$ cat src/rtl/padbid_bus_pkg.sv
// Shared definitions for the PADBID pad-bus responder and its future initiator peer.
// Holds the bus state encoding and the turnaround counter sizing.
package padbid_bus_pkg;

    typedef enum logic [2:0] {
        ST_IDLE,
        ST_WDATA,
        ST_TURN,
        ST_DRIVE,
        ST_RELEASE
    } state_t;

    localparam int TURN_MAX = 4;
    localparam int CNT_W    = $clog2(TURN_MAX);

    // The read/write flag always occupies the top pad bit.
    function automatic int rw_bit(input int w);
        return w - 1;
    endfunction

endpackage

$ cat src/rtl/padbid_turn_cnt.sv
// Loadable down-counter with a zero flag, used to time bus turnaround.
// Load takes priority over decrement; decrementing at zero is the caller's problem.
module padbid_turn_cnt
    import padbid_bus_pkg::*;
(
    input  logic             i_clk,
    input  logic             i_rst_n,
    input  logic             i_load,
    input  logic [CNT_W-1:0] i_load_val,
    input  logic             i_dec,
    output logic             o_zero
);

    logic [CNT_W-1:0] r_cnt;

    always_ff @(posedge i_clk or negedge i_rst_n) begin
        if (!i_rst_n) begin
            r_cnt <= '0;
        end else if (i_load) begin
            r_cnt <= i_load_val;
        end else if (i_dec) begin
            r_cnt <= r_cnt - 1'b1;
        end
    end

    assign o_zero = (r_cnt == '0);

endmodule

$ cat src/rtl/padbid_bus_responder.sv
// Responder end of the half-duplex PADBID pad bus: decodes initiator commands,
// performs register writes, and drives read data back after a turnaround gap.
//
// state      | meaning
// -----------+-------------------------------------------------------------
// ST_IDLE    | bus released, waiting for a strobed command
// ST_WDATA   | pad_c carries write data this cycle
// ST_TURN    | initiator releasing the bus; counting turnaround cycles
// ST_DRIVE   | responder drives read data onto the pads for one cycle
// ST_RELEASE | bus undriven for one cycle before the next command
module padbid_bus_responder
    import padbid_bus_pkg::*;
#(
    parameter int W        = 8,
    parameter int ADDR_W   = 4,
    parameter int TURN_CYC = 1
)
(
    input  logic              CK,
    input  logic              RN,
    input  logic              strb,
    input  logic [W-1:0]      pad_c,
    output logic [W-1:0]      pad_i,
    output logic              pad_oen,
    output logic [ADDR_W-1:0] reg_addr,
    output logic [W-1:0]      reg_wdata,
    output logic              reg_we,
    input  logic [W-1:0]      reg_rdata,
    output logic              busy,
    output logic              proto_err
);

    localparam int               RW_BIT  = rw_bit(W);
    localparam logic [CNT_W-1:0] TURN_LD = CNT_W'(TURN_CYC - 1);

    state_t              r_state;
    state_t              w_state_nxt;
    logic [W-1:0]        r_pad_i;
    logic                r_pad_oen;
    logic [ADDR_W-1:0]   r_addr;
    logic [W-1:0]        r_wdata;
    logic                r_we;
    logic                r_busy;
    logic                r_proto_err;
    logic                w_cnt_load;
    logic                w_cnt_dec;
    logic                w_cnt_zero;
    logic                w_illegal;

    padbid_turn_cnt u_turn_cnt (
        .i_clk      (CK),
        .i_rst_n    (RN),
        .i_load     (w_cnt_load),
        .i_load_val (TURN_LD),
        .i_dec      (w_cnt_dec),
        .o_zero     (w_cnt_zero)
    );

    // A strobe while the read is in flight is flagged but otherwise ignored.
    assign w_illegal = strb && (r_state inside {ST_TURN, ST_DRIVE, ST_RELEASE});

    always_comb begin
        w_state_nxt = r_state;
        w_cnt_load  = 1'b0;
        w_cnt_dec   = 1'b0;
        case (r_state)
            ST_IDLE: begin
                if (strb) begin
                    if (pad_c[RW_BIT]) begin
                        w_state_nxt = ST_TURN;
                        w_cnt_load  = 1'b1;
                    end else begin
                        w_state_nxt = ST_WDATA;
                    end
                end
            end
            ST_WDATA:   w_state_nxt = ST_IDLE;
            ST_TURN: begin
                if (w_cnt_zero) w_state_nxt = ST_DRIVE;
                else            w_cnt_dec   = 1'b1;
            end
            ST_DRIVE:   w_state_nxt = ST_RELEASE;
            ST_RELEASE: w_state_nxt = ST_IDLE;
            default:    w_state_nxt = ST_IDLE;
        endcase
    end

    always_ff @(posedge CK or negedge RN) begin
        if (!RN) begin
            r_state     <= ST_IDLE;
            r_pad_i     <= '0;
            r_pad_oen   <= 1'b1;
            r_addr      <= '0;
            r_wdata     <= '0;
            r_we        <= 1'b0;
            r_busy      <= 1'b0;
            r_proto_err <= 1'b0;
        end else begin
            r_state     <= w_state_nxt;
            r_busy      <= (w_state_nxt != ST_IDLE);
            r_we        <= 1'b0;
            r_proto_err <= w_illegal;
            if (r_state == ST_IDLE && strb) begin
                r_addr <= pad_c[ADDR_W-1:0];
            end
            if (r_state == ST_WDATA) begin
                r_wdata <= pad_c;
                r_we    <= 1'b1;
            end
            if (r_state == ST_TURN && w_cnt_zero) begin
                r_pad_i   <= reg_rdata;
                r_pad_oen <= 1'b0;
            end
            if (r_state == ST_DRIVE) begin
                r_pad_oen <= 1'b1;
            end
        end
    end

    assign pad_i     = r_pad_i;
    assign pad_oen   = r_pad_oen;
    assign reg_addr  = r_addr;
    assign reg_wdata = r_wdata;
    assign reg_we    = r_we;
    assign busy      = r_busy;
    assign proto_err = r_proto_err;

endmodule

$ cat config.mk
export PLATFORM = asap7
export DESIGN_NAME = padbid_bus_responder
export DESIGN_NICKNAME = d
export VERILOG_FILES = /design/src/rtl/padbid_bus_pkg.sv /design/src/rtl/padbid_turn_cnt.sv /design/src/rtl/padbid_bus_responder.sv
export SDC_FILE = /design/constraint.sdc
export NUM_CORES = 1
export LEC_CHECK = 0
export BUFFER_PORTS_ARGS = -buffer_cell BUFx4_ASAP7_75t_R
export CORE_UTILIZATION = 50
export CORNER = WC
export DETAILED_ROUTE_END_ITERATION = 7
export PLACE_DENSITY_LB_ADDON = 0.05
export SLEW_MARGIN = 20
export SYNTH_ARGS = -nofsm -noshare
export SYNTH_HDL_FRONTEND = slang
export SYNTH_SLANG_ARGS = --single-unit
$ cat constraint.sdc
# times in ps, capacitances in fF
create_clock -name CK -period 380 [get_ports CK]
set_clock_uncertainty 15 [all_clocks]
set_input_delay 76 -clock CK [delete_from_list [all_inputs] [get_ports CK]]
set_output_delay 76 -clock CK [all_outputs]
set_load 3 [all_outputs]
==> results.py, run 1 <==
metrics = {
    "floorplan": {
        "dieArea_um2": 67.1,
        "initial_utilization_pct": 52.5,
        "io_pins": 43,
        "num_rows": 22,
        "core_um2": 36.6,
        "die_h_um": 8.19,
        "dieWidth_um": 8.19,
    },
    "setup_path": {
        "path_delay_family": "flip-flops",
        "max_stage_delay_ps": 133,
        "cp_slowest_cell": "DFFASRHQNx1",
        "path_class": "flip-flop to flip-flop",
        "rrSetupSlack_ps": 35,
        "worst-path-buf-inv": 0,
        "critPathMaxFanout": 10,
        "r2r_end": "pad_i[5]",
        "end_kind": "flip-flop",
        "rr_startpoint": "r_state[0]",
        "path_cells": "NAND2x1 -> OR4x1 -> AO21x1",
        "startpoint_type": "flip-flop",
        "crit_required_ps": 412,
        "critPathArrivalTime_ps": 377,
        "r2r_cells": 3,
    },
    "timing": {
        "period_minus_slack_ps": 345,
        "tightest_slew_ps": 114,
        "rsz0062_at_grt": "false",
        "finalHoldViolCount": 0,
        "slew_violations": 0,
        "tns_ps": 0,
        "setup_viol": 0,
        "slew_headroom_pct": 64.5,
        "fmax_mhz": 2900,
        "post-route-period-util_pct": 90.9,
    },
    "cts": {
        "clock_sinks": 29,
        "clk_pin_slew_ps": 45,
        "clk_latency_ps": 75,
        "cts_resized": 0,
        "tritoncts": "built",
        "clock_tree.root_cell": "BUFx2",
        "cts_inserted_buffers": 5,
        "cts.path.max_buffers": 2,
        "htreeDepth": 2,
    },
    "detailed_routing": {
        "routed_wl_um": 349,
        "drt_iter0_drc": 28,
        "drt-vias-per-instance": 5.70,
        "m3_length_um": 157,
        "vias": 1425,
        "wire_per_inst_um": 1.40,
        "drt_pass1_iterations": 4,
        "drtAntennaViolNets": 0,
        "drcViolationCount": 0,
        "wl_m4_um": 48,
        "wl_m2_um": 118,
    },
    "synth": {
        "seq_area_frac_synth_pct": 57.3,
        "synthFlopType": "DFFASRHQNx1",
        "synth_warnings": 1,
        "synth_common_cells": "INVx1 (31), DFFASRHQNx1 (29), AO21x1 (20)",
        "synth_top_area_share_pct": 57.3,
        "synth_area_per_cell_um2": 0.146,
        "yosysTopAreaCell": "DFFASRHQNx1",
        "ys_ff_latch": 29,
        "syn_area_um2": 19.2,
        "synth_most_common_cell": "INVx1",
        "netlist_top_cells_area": "DFFASRHQNx1 (57%), AO21x1 (9.1%), INVx1 (7.1%)",
        "ys_types": 24,
        "ys_async_sr_fraction_pct": 100,
        "syn_inst": 131,
    },
    "global_route": {
        "grt_pass1_wl_um": 576,
        "grt_pass1_vias": 1345,
        "grt_overflow": 0,
        "grt_usage_pct": 6.84,
        "grt_max_degree": 30,
    },
    "min_path": {
        "hold_class": "input pin to asynchronous set/reset pin",
    },
    "final_layout": {
        "area_delta_synth_final_pct": 37.3,
        "final_cell_area_um2": 26.3,
        "layout.nets": 224,
        "final_layout_size_suffix_gt1_share_pct": 35.0,
        "antenna_cells": 0,
    },
    "flow_run": {
        "maxCapViolCount": 0,
    },
    "run_status": {
        "status": "complete, no violations",
    },
    "placement": {
        "port_buffers": 42,
        "hpwl_um": 272,
        "gp_congestion": 0.488,
        "placed_area_um2": 25.3,
    },
    "power_and_ir_drop": {
        "irDropWorstVdd_mv": 5.14,
        "p_total_uw": 366,
        "power_density_mw_per_mm2": 13900,
        "leakage_uw": 0.254,
    },
}
[area by class of cell]
| type | instances | area (um2) |
|---|---|---|
| fillers | 187 | 10.2 |
| clock inverters | 1 | 0.0875 |
| flip-flops and latches | 29 | 11.0 |
| well taps | 44 | 1.28 |
| clock buffers | 7 | 0.773 |
| repair buffers | 49 | 4.80 |
| multi-input cells | 58 | 5.66 |
| tie cells | 29 | 1.27 |
| inverters | 33 | 1.49 |
[cells by family after synthesis]
family,share of synthesized area (%)
AND/OR/NAND/NOR,16.2
AO/OA/AOI/OAI,13.3
flip-flops,57.3
buffers and inverters,13.0
other,0.228
[per-stage QoR]
step                instances  hold slack [ps]  util [%]  setup WS, ps
floorplan                 159             18.2         -          66.4
global placement          240             69.6      69.3          49.4
detailed placement        240             70.5      69.3          44.4
CTS                       250             16.0      72.0          37.6
global route              250             14.3      72.0          25.8
finish                    250             17.1      72.0          34.6
[worst register-to-register path, delay by kind of cell (launching register included)]
kind               cells  stage delay [ps]
DFF                    1              133
and+or+nand+nor        2              122
AOI/OAI and AO/OA      1               47
[sequential cells by signal, indices dropped and copies added, names as in the netlist]
register          count
proto_err             1
reg_wdata             8
u_turn_cnt.r_cnt      2
reg_we                1
reg_addr              4
busy                  1
r_state               3
pad_oen               1
pad_i                 8
[how the worst max path moves through the flow]
stage               depth (start not counted)             endpoint  slack (ps)  startpoint
floorplan                                   4  u_turn_cnt.r_cnt[1]          66  r_state[1]
global placement                            3             pad_i[4]          49  r_state[0]
detailed placement                          3             pad_i[0]          44  r_state[0]
CTS                                         3             pad_i[6]          38  r_state[0]
global route                                3             pad_i[1]          26  r_state[0]
finish                                      3             pad_i[5]          35  r_state[0]
[cells in the final DEF (no fill, tap or decap)]
| cell | instances |
|---|---|
| AND3x1 | 2 |
| AOI21x1 | 1 |
| OAI21x1 | 1 |
| OAI22x1 | 1 |
| DFFASRHQNx1 | 29 |
| AND2x2 | 7 |
| BUFx2 | 12 |
| OA21x2 | 3 |
| AND5x1 | 8 |
| INVx3 | 1 |
| TIEHIx1 | 29 |
| AND4x2 | 1 |
| INVx2 | 1 |
| OA211x2 | 1 |
| OR3x1 | 2 |
| NAND2x1 | 1 |
| INVx4 | 1 |
| OR2x2 | 1 |
| BUFx4 | 42 |
| INVx1 | 31 |
| AO21x1 | 20 |
| OR4x1 | 1 |
| AND4x1 | 8 |
| BUFx10 | 2 |
[timing repair]
action,4_1_cts,5_1_grt
hold buffers,2,0
endpoints found under the hold margin,29,0
setup buffers,0,0
[routing by layer]
metal,GRT usage [%],up-vias,share of wire [%]
M4,3.69,33,14
M5,3.61,0,7.2
M6,0,0,0
M7,0,-,0
M3,12.2,124,45
M2,14.7,724,34
M1,-,544,-
[power breakdown]
part	switching (uW)	internal [uW]	total [uW]
clock network	24.4	28.7	53.1
logic	94.3	93.4	188
registers	12.8	112	125
No activity file was read; power rests on OpenSTA's default activity.
==> inputs of run 2 (changes only) <==
==> constraint.sdc (replaced) <==
# times in ps, capacitances in fF
create_clock -name CK -period 380 [get_ports CK]
set_clock_uncertainty 15 [all_clocks]
set_input_delay 19 -clock CK [delete_from_list [all_inputs] [get_ports CK]]
set_output_delay 19 -clock CK [all_outputs]
set_load 3 [all_outputs]
==> run 2 against run 1 <==
  * Maximum frequency is 3.1% lower
  * Total power is 1.4% higher
  * Global-route usage is 0.39 points higher
  * Largest power group unchanged
==> results.py, run 2 (same netlist as run 1, synthesis figures left out) <==
metrics = {
    "power_and_ir_drop": {
        "leakage_uw": 0.274,
        "irDropWorstVdd_mv": 5.15,
        "power_density_mw_per_mm2": 13300,
        "swShare_pct": 35.9,
        "switching_power_uw": 133,
        "power_frac_comb_pct": 51.9,
        "pwr-share-seq_pct": 33.7,
        "pwr-share-clk_pct": 14.4,
        "p_int_uw": 237,
    },
    "cts": {
        "cts_resized": 0,
        "cts_inserted_buffers": 5,
        "clk_pin_slew_ps": 46,
        "tritoncts": "built",
        "clock_sinks": 29,
        "postCtsSetupRepairBufs": 0,
        "cts.path.max_buffers": 2,
        "clk_latency_ps": 76,
        "cts_hold_buf": 23,
        "htreeDepth": 2,
        "clock_tree.root_cell": "BUFx2",
    },
    "final_layout": {
        "final_layout_size_suffix_gt1_share_pct": 41.0,
        "final_common_cell": "BUFx4",
        "layout_common_cells": "BUFx4 (42), BUFx2 (33), INVx1 (31)",
        "regArea_um2": 11.0,
        "multi_input_area_um2": 5.66,
        "fillers": 176,
        "layout.nets": 245,
        "area_delta_synth_final_pct": 45.3,
        "antenna_cells": 0,
    },
    "detailed_routing": {
        "wl_m2_um": 125,
        "wire_per_inst_um": 1.36,
        "drtAntennaViolNets": 0,
        "drt-vias-per-instance": 5.46,
        "drt_iter0_drc": 24,
        "wl_m4_um": 47,
        "drcViolationCount": 0,
        "drt_pass1_iterations": 4,
        "vias": 1481,
        "routed_wl_um": 369,
        "m3_length_um": 164,
    },
    "setup_path": {
        "startpoint_type": "flip-flop",
        "cp_slowest_cell": "DFFASRHQNx1",
        "crit_required_ps": 420,
        "critPathArrivalTime_ps": 396,
        "end_kind": "flip-flop",
        "max_stage_delay_ps": 132,
        "critPathMaxFanout": 10,
        "path_class": "flip-flop to flip-flop",
        "path_cells": "NAND2x1 -> OR4x1 -> OAI21x1 -> BUFx2",
    },
    "timing": {
        "rsz0062_at_grt": "false",
        "slew_violations": 0,
        "finalHoldViolCount": 0,
        "fmax_mhz": 2800,
        "slew_headroom_pct": 40.4,
        "tightest_slew_ps": 191,
        "post-route-period-util_pct": 93.8,
        "tns_ps": 0,
        "setup_viol": 0,
        "setup_ws_ps": 23.5,
        "period_minus_slack_ps": 357,
    },
    "placement": {
        "pre_cts_slack_ps": 44.4,
        "gp_congestion": 0.488,
        "port_buffers": 42,
        "hpwl_um": 272,
    },
    "global_route": {
        "grt_pass1_wl_um": 615,
        "grt_overflow": 0,
        "grt_max_degree": 30,
        "grt_usage_pct": 7.23,
        "grt_pass1_vias": 1464,
    },
    "floorplan": {
        "dieWidth_um": 8.19,
        "dieArea_um2": 67.1,
        "io_pins": 43,
        "initial_utilization_pct": 52.5,
        "core_um2": 36.6,
        "num_rows": 22,
        "die_h_um": 8.19,
    },
    "min_path": {
        "hold_class": "input pin to asynchronous set/reset pin",
    },
    "flow_run": {
        "maxCapViolCount": 0,
    },
    "run_status": {
        "status": "complete, no violations",
    },
}
run 2: cell count changes in the layout (fill, tap and decap cells not counted):
cell | before | now
BUFx2 | 12 | 33
run 2: critical path: cells and delay by family (launching register included):
kind	cells	cell delay, ps
simple gates	2	133
flops	1	132
buf+inv	1	31
compound gates	1	24
run 2: layout make-up:
class | instances | share of cell area (%)
Tie cell | 29 | 4.55
Timing Repair Buffer | 70 | 22.7
Clock buffer | 7 | 2.77
Sequential cell | 29 | 39.4
Tap cell | 44 | 4.60
Clock inverter | 1 | 0.314
Multi-Input combinational cell | 58 | 20.3
Inverter | 33 | 5.33
run 2: routing by layer:
metal / global-route usage [%] / part of all wire [%]
M6: 0 / 0
M2: 14.9 / 34
M4: 3.87 / 13
M3: 13.1 / 44
M5: 4.38 / 8.4
M7: 0 / 0
run 2: final timing paths:
kind / from / endpoint / cells after the start / slack, ps
worst max-delay path: r_state[2] / r_state[0] / 4 / 23
worst min-delay path: RN / pad_i[7] / 3 / 4
worst max register to register: r_state[2] / r_state[0] / 4 / 23
worst min register to register: reg_wdata[0] / reg_wdata[0] / 1 / 69
max in group asynchronous: RN / pad_oen / 3 / 254
min in group CK: pad_c[7] / u_turn_cnt.r_cnt[1] / 4 / 11
run 2: stage by stage:
stage               hold slack (ps)  instance area (um2)  cells  power, uW  utilization, %
finish                         4.18                 27.9    271        371            76.2
global route                   7.08                 27.9    271        384            76.2
CTS                            7.28                 27.9    271        372            76.2
detailed placement             31.2                 25.3    240        316            69.3
global placement               31.2                 25.3    240        313            69.3
floorplan                     -38.8                 20.4    159        258               -
run 2: power groups by stage:
stage / Sequential [uW] / Clock (uW) / Combinational, uW
5_1_grt: 127 / 55.7 / 201
3_3_place_gp: 127 / 0 / 186
6_report: 125 / 53.4 / 193
2_1_floorplan: 124 / 0 / 134
3_5_place_dp: 127 / 0 / 189
4_1_cts: 125 / 53.9 / 194
==> inputs of run 3 (changes only) <==
--- a/config.mk
+++ b/config.mk
@@ -5,7 +5,7 @@
 export SDC_FILE = /design/constraint.sdc
 export NUM_CORES = 1
 export LEC_CHECK = 0
-export BUFFER_PORTS_ARGS = -buffer_cell BUFx4_ASAP7_75t_R
+export BUFFER_PORTS_ARGS = -buffer_cell BUFx2_ASAP7_75t_R
 export CORE_UTILIZATION = 50
 export CORNER = WC
 export DETAILED_ROUTE_END_ITERATION = 7
==> run 3 against run 2 <==
  * Highest routed layer unchanged
  * Sequential power about the same
  * Via count increased by 4.3%
  * Largest cell class unchanged
  * Non-clock buffer count increased by 4
==> results.py, run 3 (same netlist as run 1, synthesis figures left out) <==
metrics = {
    "run_status": {
        "status": "complete, no violations",
    },
    "timing": {
        "slew_violations": 0,
        "slew_headroom_pct": 42.1,
        "finalHoldViolCount": 0,
        "setup_viol": 0,
        "period_minus_slack_ps": 361,
        "worst_hold_slack_ps": 4.07,
        "tns_ps": 0,
        "tightest_slew_ps": 185,
        "rsz0062_at_grt": "false",
        "fmax_mhz": 2770,
        "post-route-period-util_pct": 95.1,
    },
    "detailed_routing": {
        "drt-vias-per-instance": 5.62,
        "drtAntennaViolNets": 0,
        "drt_iter0_drc": 52,
        "drt_pass1_iterations": 4,
        "drcViolationCount": 0,
        "routed_wl_um": 376,
        "vias": 1545,
        "wire_per_inst_um": 1.37,
    },
    "flow_run": {
        "maxCapViolCount": 0,
    },
    "global_route": {
        "grt_max_degree": 29,
        "grt_usage_pct": 7.57,
        "grt_pass1_wl_um": 652,
        "grt_overflow": 0,
        "grt_pass1_vias": 1501,
    },
    "cts": {
        "cts_resized": 0,
        "cts.path.max_buffers": 2,
        "clock_sinks": 29,
        "htreeDepth": 2,
        "cts_inserted_buffers": 5,
        "tritoncts": "built",
        "postCtsSetupRepairBufs": 0,
        "clock_tree.root_cell": "BUFx2",
        "clk_pin_slew_ps": 39,
        "cts_hold_buf": 27,
        "clk_latency_ps": 73,
    },
    "final_layout": {
        "instances_no_fill": 275,
        "fillers": 203,
        "final_util_pct": 72.9,
        "final_common_cell": "BUFx2",
        "final_cell_area_um2": 26.7,
        "final_layout_size_suffix_gt1_share_pct": 42.0,
        "area_delta_synth_final_pct": 39.0,
        "layout_common_cells": "BUFx2 (82), INVx1 (31), DFFASRHQNx1 (29), TIEHIx1 (29), AO21x1 (20)",
        "layout.nets": 249,
        "antenna_cells": 0,
    },
    "floorplan": {
        "initial_utilization_pct": 52.5,
        "num_rows": 22,
        "die_h_um": 8.19,
        "io_pins": 43,
        "dieArea_um2": 67.1,
        "core_um2": 36.6,
        "dieWidth_um": 8.19,
    },
    "placement": {
        "gp_congestion": 0.487,
        "dp.cells": 240,
        "placed_area_um2": 24.1,
        "port_buffers": 42,
        "hpwl_um": 264,
    },
    "setup_path": {
        "critPathMaxFanout": 10,
        "startpoint_type": "flip-flop",
        "path_class": "flip-flop to flip-flop",
        "r2r_cells": 4,
        "critPathArrivalTime_ps": 390,
        "rrSetupSlack_ps": 19,
        "end_kind": "flip-flop",
        "path_cells": "NAND2x1 -> OR4x1 -> OAI21x1 -> BUFx2",
        "max_stage_delay_ps": 130,
        "worst-path-buf-inv": 1,
        "cp_num_cells": 4,
        "path_delay_family": "simple AND/OR/NAND/NOR gates",
        "cp_slowest_cell": "DFFASRHQNx1",
        "crit_required_ps": 409,
    },
    "power_and_ir_drop": {
        "irDropWorstVdd_mv": 3.86,
        "power_density_mw_per_mm2": 12700,
        "leakage_uw": 0.236,
    },
    "min_path": {
        "worstHoldPathCells": 4,
        "hold_class": "input pin to flip-flop",
    },
}
## run 3: cell count changes in the layout (fill, tap and decap cells not counted)
cell | before | now
INVx4 | 1 | 0
BUFx10 | 2 | 0
BUFx2 | 33 | 82
BUFx4 | 42 | 0
## run 3: metrics by stage
| step | setup slack (ps) | power [uW] |
|---|---|---|
| floorplan | 66.4 | 258 |
| global placement | 49.4 | 294 |
| detailed placement | 42.8 | 296 |
| CTS | 18.7 | 339 |
| global route | 6.36 | 351 |
| finish | 18.8 | 338 |
## run 3: worst min-delay path: stages
cell    delay [ps]
BUFx2           23
BUFx2           27
AND4x1          24
AO21x1          26
## run 3: final cells by class
cell class	count	area [um2]	area share, %
tie	29	1.27	4.76
multi-input combinational	58	5.66	21.2
sequential	29	11.0	41.2
timing repair buffer	74	5.39	20.2
clock buffer	8	0.583	2.19
inverter	33	1.49	5.58
tap	44	1.28	4.81
## run 3: path summary, 6_finish.rpt
| kind | from | to |
|---|---|---|
| setup / recovery | r_state[2] | r_state[0] |
| hold / removal | pad_c[5] | reg_wdata[5] |
| setup reg to reg | r_state[2] | r_state[0] |
| hold reg to reg | reg_wdata[0] | reg_wdata[0] |
| max in group asynchronous | RN | reg_wdata[6] |
| min in group asynchronous | RN | pad_oen |
## run 3: where the power goes
group	total, uW	switching, uW	internal (uW)
combinational	174	95.9	78.3
sequential	125	12.7	112
clock	38.5	22.1	16.4
total	338	131	207
## run 3: routing by layer
metal | up-vias | part of all wire (%) | wire [um] | track usage [%]
M7 | - | 0 | 0 | 0
M6 | 0 | 0 | 0 | 0
M5 | 0 | 9.3 | 35 | 5.09
M4 | 35 | 9.3 | 35 | 3.07
M3 | 109 | 45 | 170 | 13.7
M2 | 807 | 36 | 134 | 16.0
M1 | 594 | - | - | -
